## config.mk

```make
export PLATFORM = ihp-sg13g2
export DESIGN_NAME = ifetch_resp
export DESIGN_NICKNAME = d
export VERILOG_FILES = /design/src/rtl/ifetch_resp.sv
export SDC_FILE = /design/constraint.sdc
export NUM_CORES = 1
export LEC_CHECK = 0
export BUFFER_PORTS_ARGS = -buffer_cell sg13g2_buf_4
export CAP_MARGIN = 20
export CORE_MARGIN = 20
export CORE_UTILIZATION = 41
export DETAILED_ROUTE_END_ITERATION = 10
export PLACE_DENSITY = 0.64
export SLEW_MARGIN = 25
export SYNTH_ARGS = -nofsm -noshare
export SYNTH_HDL_FRONTEND = slang
export SYNTH_SLANG_ARGS = --single-unit
```

## constraint.sdc

```tcl
create_clock -name clk -period 1.1 [get_ports clk]
set_input_delay 0.11 -clock clk [delete_from_list [all_inputs] [get_ports clk]]
set_output_delay 0.11 -clock clk [all_outputs]
set_load 0.005 [all_outputs]
```

## src/rtl/ifetch_resp.sv

```systemverilog
`default_nettype none
// ============================================================================
// Module   : ifetch_resp
// Brief    : Fetch responder - accepts PCs, issues one instruction read per
//            PC, and queues (pc, instr) pairs in order for decode.
// Revision : 1.0 - initial release
// ============================================================================
module ifetch_resp #(
   parameter int DEPTH   = 4,
   parameter int PC_W    = 48,
   parameter int INSTR_W = 32
) (
   input  logic               clk,
   input  logic               reset,
   input  logic [PC_W-1:0]    pc_in,
   input  logic               pc_valid,
   output logic               ready,
   input  logic               mispred,
   output logic               mem_req,
   output logic [PC_W-1:0]    mem_addr,
   input  logic               mem_rvalid,
   input  logic [INSTR_W-1:0] mem_rdata,
   output logic               dec_valid,
   output logic [PC_W-1:0]    dec_pc,
   output logic [INSTR_W-1:0] dec_instr,
   output logic               dec_misalign,
   input  logic               dec_ready
);

   localparam int                 c_PTR_W     = $clog2(DEPTH);
   localparam int                 c_CNT_W     = c_PTR_W + 1;
   localparam logic [c_CNT_W-1:0] c_DEPTH_CNT = c_CNT_W'(DEPTH);

   typedef enum logic [1:0] {
      S_IDLE = 2'd0,
      S_REQ  = 2'd1,
      S_WAIT = 2'd2,
      S_DROP = 2'd3
   } state_t;

   state_t               r_state;
   state_t               w_state_nxt;
   logic [PC_W-1:0]      r_pc_q;
   logic [c_PTR_W-1:0]   r_rd_ptr;
   logic [c_PTR_W-1:0]   r_wr_ptr;
   logic [c_CNT_W-1:0]   r_count;
   logic [PC_W-1:0]      r_q_pc    [DEPTH];
   logic [INSTR_W-1:0]   r_q_instr [DEPTH];
   logic [DEPTH-1:0]     r_q_mis;
   logic                 w_accept;
   logic                 w_push;
   logic                 w_pop;
   logic                 w_dec_valid;

   assign ready       = (r_state == S_IDLE) && (r_count < c_DEPTH_CNT) && !mispred && !reset;
   assign w_accept    = pc_valid && ready;
   // A response landing together with a flush is dropped, never queued.
   assign w_push      = (r_state == S_WAIT) && mem_rvalid && !mispred;
   assign w_dec_valid = (r_count != '0);
   assign w_pop       = w_dec_valid && dec_ready && !mispred;
   assign mem_addr    = r_pc_q;

   always_comb begin
      w_state_nxt = r_state;
      mem_req     = 1'b0;
      case (r_state)
         S_IDLE: begin
            if (w_accept) w_state_nxt = S_REQ;
         end
         S_REQ: begin
            mem_req     = 1'b1;
            w_state_nxt = mispred ? S_DROP : S_WAIT;
         end
         S_WAIT: begin
            if (mem_rvalid)   w_state_nxt = S_IDLE;
            else if (mispred) w_state_nxt = S_DROP;
         end
         S_DROP: begin
            if (mem_rvalid) w_state_nxt = S_IDLE;
         end
         default: w_state_nxt = S_IDLE;
      endcase
   end

   always_ff @(posedge clk) begin
      if (reset) begin
         r_state <= S_IDLE;
         r_pc_q  <= '0;
      end else begin
         r_state <= w_state_nxt;
         if (w_accept) r_pc_q <= pc_in;
      end
   end

   always_ff @(posedge clk) begin
      if (reset || mispred) begin
         r_count  <= '0;
         r_rd_ptr <= '0;
         r_wr_ptr <= '0;
      end else begin
         if (w_push) r_wr_ptr <= r_wr_ptr + 1'b1;
         if (w_pop)  r_rd_ptr <= r_rd_ptr + 1'b1;
         case ({w_push, w_pop})
            2'b10:   r_count <= r_count + 1'b1;
            2'b01:   r_count <= r_count - 1'b1;
            default: r_count <= r_count;
         endcase
      end
   end

   // Payload storage needs no reset; the head is masked while empty.
   always_ff @(posedge clk) begin
      if (w_push) begin
         r_q_pc[r_wr_ptr]    <= r_pc_q;
         r_q_instr[r_wr_ptr] <= mem_rdata;
         r_q_mis[r_wr_ptr]   <= (r_pc_q[1:0] != 2'b00);
      end
   end

   assign dec_valid    = w_dec_valid;
   assign dec_pc       = w_dec_valid ? r_q_pc[r_rd_ptr]    : '0;
   assign dec_instr    = w_dec_valid ? r_q_instr[r_rd_ptr] : '0;
   assign dec_misalign = w_dec_valid && r_q_mis[r_rd_ptr];

endmodule
`default_nettype wire

```

Word level (Yosys, flattened, before mapping)
Memory sizes are Yosys's and may differ from the RTL's. A register that Yosys moved wholly into a read port is not among the register bits.
Cells that the tools add are included.
- register bits: 61
- bits in writable memories: 320
- memories: 2
- add/sub/neg operators: 4
- order comparisons: 4
- equality and inequality tests: 8
- multiplexer cells: 21
- reductions and logical operators: 18
- memories (memory ; depth ; bits a word ; read ports ; clocked after memory_dff ; wr ports ; RTL line ; RTL):
    r_q_pc ; 4 ; 48 ; 1 ; 1 ; 1 ; 47 ; logic [PC_W-1:0] r_q_pc [DEPTH];
    r_q_instr ; 4 ; 32 ; 1 ; 1 ; 1 ; 48 ; logic [INSTR_W-1:0] r_q_instr [DEPTH];
- operator list (kind ; count):
    $mux 48 ; 1
    $mux 32 ; 1
    $mux 2 ; 8
    $logic_and 1x1->1 ; 10
    $pmux 2 s4 ; 1
    $eq 2x2->1 const B ; 3
    $lt 2x3->1 const B ; 2
    $mux 1 ; 6
    $pmux 3 s2 ; 1
    $add 2x1->2 const B ; 2
    $bwmux 4 ; 1
    $eq 2x1->1 const B ; 2
    $ne 2x2->1 const B ; 2
    $reduce_bool 2->1 ; 2
    $add 3x1->3 const B ; 1
    $lt 3x3->1 const B ; 1
    $ne 3x3->1 const B ; 1
    $reduce_and 3->1 ; 1
    $reduce_bool 3->1 ; 1
    $sub 3x1->3 const B ; 1
    $bmux 1 s2 ; 1
    $demux 1 s2 ; 1
    $ge 2x1->1 const B ; 1
    $logic_not 1->1 ; 2
    2 further kinds ; 2

Longest topological paths before layout
Gate-level depths: netlist (run 1).
- word-level depth: 7
- gate-level depth with buffers: 8

Least setup slack after synthesis (run 1)
No wires, ideal clock.
- kind: register to register
- from: register r_state[0]
- to: memory r_q_instr[3][0]
- setup time: 118 ps
- arrival time: 921 ps
- required time: 982 ps
- setup slack: 61 ps
- cell stages (with the launch flop): 7
- path buffers: 3
- path through: dfrbpq_1 -> buf_8 -> or2_1 -> or4_1 -> buf_8 -> buf_16 -> mux2_1
- word-level cells in the longest chain between the ends: 5
- ends and longest elaborated chain (element ; RTL line ; RTL):
    from (decl) ; 41 ; state_t r_state;
    from (signal assigned) ; 90 ; r_state <= w_state_nxt;
    $eq 2x2->1 ; 58 ; assign w_push = (r_state == S_WAIT) && mem_rvalid && !mispred;
    $logic_and 1x1->1 (2 in a row) ; 58 ;
    $mux 1 ; 113 ; if (w_push) begin
    $mux 1 (not written as such) ; 115 ; r_q_instr[r_wr_ptr] <= mem_rdata;
    to (decl) ; 48 ;
Every way passes these cells.

==> results_dict.tcl, run 1 <==
set metrics [dict create \
    status "finished, violations left" \
    violations "setup timing" \
    viasPerCell 5.34 \
    worstHoldStart "dec_ready" \
    numCtsBuffers 57 \
    seq_area_frac_synth 0.595 \
    end_kind "output pin" \
    whs_ns 0.0481 \
    synth_seq_cells 383 \
    min_to "r_count[0]" \
    ioPinCount 218 \
    postLayoutSetupSlackWorst_ns -0.211 \
    r2r_cells 7 \
    htreeDepth 3 \
    die-area_sq_um 101000 \
    rsz0062_at_grt "yes" \
    grt.total_usage 0.0771 \
    place_ws_ns -0.0542 \
    taps 0 \
    final_nets 2115 \
    die_x_um 317 \
    start_util 0.418 \
    wl_metal4_um 587 \
    maxSlewViolCount 0 \
    power.leakage_nw 2330 \
    antenna_found_initial 0 \
    synth_area_sq_um 31500 \
    drt_iter0_drc 337 \
    synth_cells 1160 \
    post-route-min-period_ns 1.31 \
    yosysUniqueCellTypes 30 \
    wl_per_cell_um 29.9 \
    cts.clk_slew.worst_paths_ns 0.03 \
    hp-class "input port to register" \
    port_buffers 217 \
    place_congestion 0.544 \
    worst_pin_slew_ns 0.311 \
    grt_overflow_total 0 \
    num_vias 10800 \
    maxCapViolations 0 \
    grt_first_pass_wirelength_um 91600 \
    synth.avg_cell_area_sq_um 27.2 \
    wl_metal3_um 27700 \
    ys_warn_count 1 \
    max_freq_ghz 0.763 \
    r2r_end "r_q_pc[0][34]" \
    num_rows 72 \
    crit_fanout 8 \
    setup_viol 99 \
    r2r_setup_slack_ns -0.01 \
    place_area_sq_um 38400 \
    finalWirelength_um 60500 \
    slew_headroom 0.876 \
    worstSkewPairLatency_ns 0.33 \
    cp.arrival_ns 1.20 \
    drt_first_pass_iters 5 \
    grt_pass1_vias 12300 \
    routed.top_layer "Metal4" \
    grt_max_degree 9 \
    metal2_length_um 32200 \
    chipHeight_um 317 \
    cts_tree "done" \
    holdPathStages 4 \
    design_area_sq_um 45500 \
    area_growth_syn_to_layout_pct 44.4 \
    dp_hpwl_um 45200 \
    ir_worst_vdd_mv 17.8 \
    core_sq_um 75400 \
    power_density_nw_per_um2 716 \
    cts-root-buf "buf_8" \
    setup_tns_ns -14.92 \
    crit_required_ns 0.99 \
    hold_viol 0 \
    drive_gt1_frac 0.280 \
    fin_skew_ns 0.0119 \
    cts_sinks 383 \
    drtAntennaViolNets 0 \
    path_class "register to output pin" \
    drv_fanout 0 \
    diodes 0 \
    r2r-start "r_state[0]" \
    drc 0 \
    start_kind "register" \
    fin_total_pwr_mw 32.6 \
    post-route-period-util 1.19 \
    clockBufferDepth 3 \
]
[report_power, final]
group | total, mW | switching [mW] | internal, mW
registers | 19.9 | 0.252 | 19.7
logic | 1.83 | 0.643 | 1.19
clock network | 10.9 | 3.94 | 6.91
[critical path, cell delays in order, from the launching register on]
cell and delay, ns:
dfrbpq_2 0.20, buf_16 0.10, buf_16 0.09, buf_16 0.08
mux4_1 0.24, and2_1 0.09, buf_4 0.07
[sequential cells by signal, indices dropped and copies added, names as in the netlist, named ones only]
name,count
r_wr_ptr,2
r_state,2
r_rd_ptr,2
r_q_pc,192
r_q_mis,4
mem_addr,48
r_count,3
r_q_instr,128
[layout by cell type, fill, tap and decap left out, types with 22 or more instances in the layout]
master | Yosys | layout
dfrbpq_1 | 383 | 376
buf_1 | 30 | 56
buf_2 | 12 | 22
mux4_1 | 81 | 81
nand2_1 | 103 | 47
mux2_1 | 320 | 320
buf_4 | 22 | 227
tiehi | 1 | 383
and2_1 | 82 | 69
nand2_2 | 1 | 57
a21oi_2 | 0 | 46
dlygate4sd3_1 | 0 | 80
buf_16 | 8 | 113
buf_8 | 16 | 75
[layout make-up]
type                       count  area (sq um)
clock buffer                  57          2390
clock inverter                 1          5.44
fill                        3472         29800
inverter                       3          16.3
multi-input combinational    685         11900
sequential                   383         18800
tie                          383          2780
timing repair buffer         516          9710
[worst max-delay path by stage]
stage / from / to / cells past startpoint
2_1_floorplan: r_state[0] / r_q_instr[3][0] / 6
5_1_grt: register / dec_instr[10] / 6
3_3_place_gp: r_state[0] / r_q_pc[2][33] / 6
6_report: register / dec_pc[4] / 6
3_5_place_dp: r_state[0] / r_q_pc[3][30] / 5
4_1_cts: register / dec_pc[26] / 6
[synthesized netlist by cell type]
cell,instances,area share
a21o_1,1,0.00040
a21oi_1,54,0.016
a221oi_1,1,0.00046
and2_1,82,0.024
buf_1,30,0.0069
buf_16,8,0.012
buf_2,12,0.0035
buf_4,22,0.010
buf_8,16,0.012
dfrbpq_1,383,0.60
inv_1,3,0.00052
mux2_1,320,0.18
mux4_1,81,0.098
nand2_1,103,0.024
nand2_2,1,0.00035
nand3_1,3,0.00086
nand3b_1,2,0.00081
nand4_1,3,0.0010
nor2_1,13,0.0030
nor2b_1,2,0.00058
nor2b_2,1,0.00040
nor4_1,2,0.00069
nor4_2,2,0.0014
o21ai_1,3,0.00086
or2_1,2,0.00058
or3_1,2,0.00081
or4_1,1,0.00046
tiehi,1,0.00023
xnor2_1,4,0.0018
xor2_1,2,0.00092
[stage by stage]
stage	util	std cells
2_1_floorplan	-	1542
3_3_place_gp	0.510	1838
3_5_place_dp	0.510	1838
4_1_cts	0.577	2004
5_1_grt	0.604	2028
6_report	0.604	2028
[what timing repair did]
item | CTS | global route
resized for setup | 103 | 216
pin swaps | 50 | 83
setup buffers | 29 | 25
hold buffers | 80 | 0
endpoints found under the setup margin | 346 | 407
endpoints found under the hold margin | 176 | 0
[metal layers]
layer,track usage,up-vias
Metal4,0,0
Metal1,-,5922
Metal2,0.183,4841
Metal3,0.130,63
Metal5,0,-
[cell families after synthesis]
family,Yosys count,share of synthesized area
muxes,401,0.282
DFF,383,0.595
and+or+nand+nor,219,0.0582
buffers and inverters,91,0.0445
AOI/OAI and AO/OA,59,0.0173
xor gates and xnor gates,6,0.00276
other,1,0.000230
Power figures use the tool's default switching activity.
==> run 2: changes to the inputs <==
- CAP_MARGIN: 20 -> not set
- CORE_ASPECT_RATIO: not set -> 1.25
- CORE_MARGIN: 20 -> not set
==> run 2 against run 1 <==
Compared with the run above: flip-flop and latch count unchanged; first-iteration DRC count decreased by 9.2%; setup slack improved by 0.043 ns; hold slack got worse by 0.011 ns; power increased by 2.1%; the flow still finishes with violations (setup timing).
==> results_dict.tcl, run 2 (same netlist as run 1, synthesis figures left out) <==
set metrics [dict create \
    maxCapViolations 0 \
    cts_sinks 383 \
    r2r-start "r_state[0]" \
    ff_latch_area_sq_um 18800 \
    end_kind "output pin" \
    worstSkewPairLatency_ns 0.27 \
    max_stage_delay_ns 0.25 \
    switching_share 0.146 \
    crit_chain "buf_8, buf_16, buf_16, mux4_1, and2_1, buf_8" \
    path_class "register to output pin" \
    regMostFlops "r_q_pc" \
    grt_first_pass_wirelength_um 89400 \
    cts_tree "done" \
    crit_fanout 7 \
    rsz0062_at_grt "yes" \
    post-route-period-util 1.15 \
    power.leakage_nw 2330 \
    power.share.sequential 0.598 \
    drt_first_pass_iters 4 \
    r2r_end "r_count[1]" \
    ir_worst_vdd_mv 7.27 \
    port_buffers 217 \
    post-route-min-period_ns 1.27 \
    start_kind "register" \
    n_fill_cell 3461 \
    hold_viol 0 \
    start_util 0.416 \
    area_growth_syn_to_layout_pct 46.2 \
    setup_viol 201 \
    drt_iter0_drc 306 \
    violations "setup timing" \
    final_cells 2030 \
    drc 0 \
    min_to "mem_addr[44]" \
    slew_headroom 0.887 \
    status "finished, violations left" \
    die-area_sq_um 97700 \
    postLayoutSetupSlackWorst_ns -0.168 \
    intPower_mw 28.4 \
    dp_hpwl_um 44100 \
    maxSlewViolCount 0 \
    place_congestion 0.526 \
    hp-class "input port to register" \
    final_cell_mix "tiehi (383), dfrbpq_1 (376), mux2_1 (320)" \
    largest_register_ffs 192 \
    r2r_setup_slack_ns -0.07 \
    worst_pin_slew_ns 0.284 \
    num_rows 81 \
    taps 0 \
    drive_gt1_frac 0.286 \
    finalWirelength_um 60000 \
    grt.total_usage 0.0786 \
    cts.clk_slew.worst_paths_ns 0.03 \
    die_x_um 283 \
    wl_per_cell_um 29.5 \
    cp_slowest_cell "mux4_1" \
    max_freq_ghz 0.789 \
    cts-root-buf "buf_16" \
    fin_total_pwr_mw 33.3 \
    clockBufferDepth 3 \
    chipHeight_um 345 \
    ioPinCount 218 \
    power_density_nw_per_um2 722 \
    r2r_cells 8 \
    fin_skew_ns 0.00767 \
    place_inst 1840 \
    holdPathStages 3 \
    core_sq_um 75800 \
    clock_power_share 0.346 \
    grt_pass1_vias 12100 \
    final_nets 2117 \
    grt_max_degree 9 \
    worstHoldStart "pc_in[44]" \
    multiInputGateArea_sq_um 11900 \
    numCtsBuffers 57 \
    grt_overflow_total 0 \
    p_sw_mw 4.88 \
    htreeDepth 3 \
    drv_fanout 0 \
    final_common_cell "tiehi" \
    cp.arrival_ns 1.16 \
    comb_power_share 0.056 \
    antenna_found_initial 0 \
    num_vias 10800 \
    viasPerCell 5.31 \
    drtAntennaViolNets 0 \
    crit_required_ns 0.99 \
    diodes 0 \
]
[run 2: cell types whose count changed in the layout (fill, tap and decap cells not counted), sizes merged]
cell	change
dlygate4sd3	-6
buf	+8
[run 2: worst max-delay path by stage]
stage | to | slack [ns]
after floorplan | r_q_instr[3][0] | 0.06
after global placement | r_q_pc[0][26] | -0.17
after detailed placement | r_q_pc[0][26] | -0.15
after CTS | dec_pc[44] | -0.27
after global routing | dec_pc[8] | -0.27
final | dec_pc[44] | -0.17
[run 2: power groups by stage]
stage | sequential (mW) | clock [mW] | combinational (mW)
2_1_floorplan | 20.0 | 0 | 0.949
3_3_place_gp | 20.1 | 0 | 1.41
3_5_place_dp | 20.1 | 0 | 1.43
4_1_cts | 19.9 | 11.7 | 1.62
5_1_grt | 20.0 | 12.2 | 2.01
6_report | 19.9 | 11.5 | 1.86
[run 2: worst max-delay path, delay by kind of cell, from the launching register on]
family / cells / cell delay, ns
flops: 1 / 0.19
mux: 1 / 0.25
buf+inv: 4 / 0.32
simple gates: 1 / 0.11
[run 2: metrics by stage]
| stage | worst slack (ns) | TNS [ns] | cell area, sq um | utilization | hold slack [ns] |
|---|---|---|---|---|---|
| detailed placement | -0.146 | -15.03 | 38300 | 0.505 | 0.280 |
| finish | -0.168 | -11.63 | 46100 | 0.608 | 0.0366 |
| global route | -0.270 | -38.08 | 46100 | 0.608 | 0.00126 |
| CTS | -0.271 | -19.09 | 42900 | 0.566 | 0.00289 |
| global placement | -0.169 | -13.15 | 38300 | 0.505 | 0.271 |
| floorplan | 0.0614 | 0 | 34300 | - | 0.216 |
[run 2: routing by layer]
layer	global-route usage	up-vias	wire length [um]
Metal1	-	5933	-
Metal2	0.192	4790	32600
Metal3	0.129	58	26900
Metal4	0	0	538
Metal5	0	-	0
[run 2: area by class of cell]
cell class	instances	share of cell area
Clock inverter	1	0.000118
Sequential cell	383	0.407
Timing Repair Buffer	518	0.218
Multi-Input combinational cell	685	0.258
Tie cell	383	0.0603
Clock buffer	57	0.0561
Inverter	3	0.000354
[run 2: timing repair]
item	4_1_cts	5_1_grt
gates cloned	0	0
pin swaps	33	96
hold buffers	73	1
setup buffers	12	47
endpoints found under the setup margin	362	424
endpoints found under the hold margin	120	1
gates resized for setup	79	302
==> run 3: changes to the inputs <==
- PLACE_DENSITY: 0.64 -> not set
- clock period: 1.1 -> 1.44 ns (I/O delays scaled with it)
==> run 3 against run 2 <==
Compared with the run above: the run now ends clean; critical path depth shrank 1; via count shrank 5.5%; clock skew shrank 0.0018 ns; setup slack gained 0.26 ns; flip-flop and latch count is the same; register-to-register slack gained 0.22 ns; non-clock buffer count shrank 144; critical path type unchanged; critical endpoint is now dec_pc[0]; largest cell class unchanged.
==> results_dict.tcl, run 3 (same netlist as run 1, synthesis figures left out) <==
set metrics [dict create \
    clockBufferDepth 3 \
    num_vias 10200 \
    use_metal2 0.181 \
    worstHoldStart "pc_in[12]" \
    post-route-period-util 0.937 \
    die-area_sq_um 97700 \
    cts_tree "done" \
    grt_first_pass_wirelength_um 85600 \
    cts_sinks 383 \
    place_ws_ns 0.153 \
    final_common_cell "tiehi" \
    start_util 0.416 \
    place_area_sq_um 37500 \
    dp_hpwl_um 43700 \
    setup_tns_ns 0 \
    finalWirelength_um 56300 \
    power.share.sequential 0.606 \
    ioPinCount 218 \
    path_class "register to output pin" \
    taps 0 \
    ir_worst_vdd_mv 10.2 \
    clock_power_share 0.350 \
    final_cell_mix "tiehi (383), dfrbpq_1 (379), mux2_1 (320)" \
    use_metal3 0.126 \
    core_sq_um 75800 \
    min_to "mem_addr[12]" \
    worstSkewPairLatency_ns 0.27 \
    power_density_nw_per_um2 620 \
    drtAntennaViolNets 0 \
    drc 0 \
    fin_total_pwr_mw 25.1 \
    grt_overflow_total 0 \
    grt_use_metal4 0 \
    cts.clk_slew.worst_paths_ns 0.02 \
    hold_viol 0 \
    fin_util 0.535 \
    r2r_cells 5 \
    diodes 0 \
    status "completed" \
    htreeDepth 3 \
    switching_share 0.145 \
    worst_pin_slew_ns 0.326 \
    area_growth_syn_to_layout_pct 28.6 \
    maxSlewViolCount 0 \
    end_kind "output pin" \
    grt_max_degree 9 \
    postLayoutSetupSlackWorst_ns 0.0910 \
    wl_per_cell_um 29.8 \
    grt_pass1_vias 11600 \
    setup_viol 0 \
    busiest_layer "Metal2" \
    drt_first_pass_iters 4 \
    grt.total_usage 0.0755 \
    num_rows 81 \
    p_sw_mw 3.63 \
    numCtsBuffers 57 \
    final_cells 1886 \
    largest_register_ffs 192 \
    r2r-start "r_state[0]" \
    r2r_end "r_q_instr[3][10]" \
    drt_iter0_drc 322 \
    regMostFlops "r_q_pc" \
    hp-class "input port to register" \
    r2r_setup_slack_ns 0.15 \
    rsz0062_at_grt "no" \
    antenna_found_initial 0 \
    design_area_sq_um 40500 \
    crit_required_ns 1.30 \
    chipHeight_um 345 \
    start_kind "register" \
    die_x_um 283 \
    port_buffers 217 \
    cts-root-buf "buf_16" \
    viasPerCell 5.40 \
    place_inst 1807 \
    power.leakage_nw 2510 \
    comb_power_share 0.044 \
    fin_skew_ns 0.00585 \
    drv_fanout 0 \
    drive_gt1_frac 0.190 \
    max_freq_ghz 0.741 \
    whs_ns 0.0444 \
    place_congestion 0.527 \
    intPower_mw 21.5 \
    crit_fanout 8 \
    slew_headroom 0.870 \
    holdPathStages 3 \
    maxCapViolations 0 \
    post-route-min-period_ns 1.35 \
    final_nets 1973 \
    cp.arrival_ns 1.21 \
]
==> run 3: what timing repair did <==
action                                 CTS  global route
endpoints found under the hold margin    9             3
setup endpoints to repair               71            59
setup buffers                            2             6
hold buffers                            10             3
pin swaps                                1             1
resized for setup                       11            20
==> run 3: worst max-delay path by stage <==
stage / slack, ns / end / startpoint / cells past startpoint
3_5_place_dp: 0.15 / r_q_instr[3][2] / r_state[0] / 5
2_1_floorplan: 0.40 / r_q_instr[3][0] / r_state[0] / 6
3_3_place_gp: 0.18 / r_q_pc[3][45] / r_state[0] / 4
6_report: 0.09 / dec_pc[0] / register / 5
5_1_grt: 0.00003 / dec_pc[43] / r_count[1] / 6
4_1_cts: -0.04 / dec_instr[18] / register / 5
==> run 3: worst max-delay path: stages, from the launching register on <==
cell and delay (ns):
dfrbpq_2 0.20, buf_8 0.10, buf_4 0.17, mux4_1 0.29, and2_1 0.10, buf_4 0.07
==> run 3: final cells by class <==
| cell class | instances | area (sq um) |
|---|---|---|
| fillers | 3905 | 35300 |
| flip-flops and latches | 383 | 18800 |
| multi-input cells | 685 | 11400 |
| repair buffers | 374 | 5010 |
| tie cells | 383 | 2780 |
| clock buffers | 57 | 2590 |
| inverters | 3 | 16.3 |
| clock inverters | 1 | 5.44 |
==> run 3: power by group through the flow <==
| stage | Clock (mW) | Combinational, mW | Sequential [mW] |
|---|---|---|---|
| 6_report | 8.80 | 1.10 | 15.2 |
| 4_1_cts | 8.93 | 1.10 | 15.2 |
| 3_5_place_dp | 0 | 1.07 | 15.3 |
| 3_3_place_gp | 0 | 1.06 | 15.3 |
| 5_1_grt | 9.27 | 1.21 | 15.3 |
| 2_1_floorplan | 0 | 0.725 | 15.3 |
==> run 3: per-layer routing <==
layer / wire [um] / vias to the layer above
Metal5: 0 / -
Metal4: 341 / 0
Metal2: 30100 / 4503
Metal1: - / 5633
Metal3: 25900 / 54
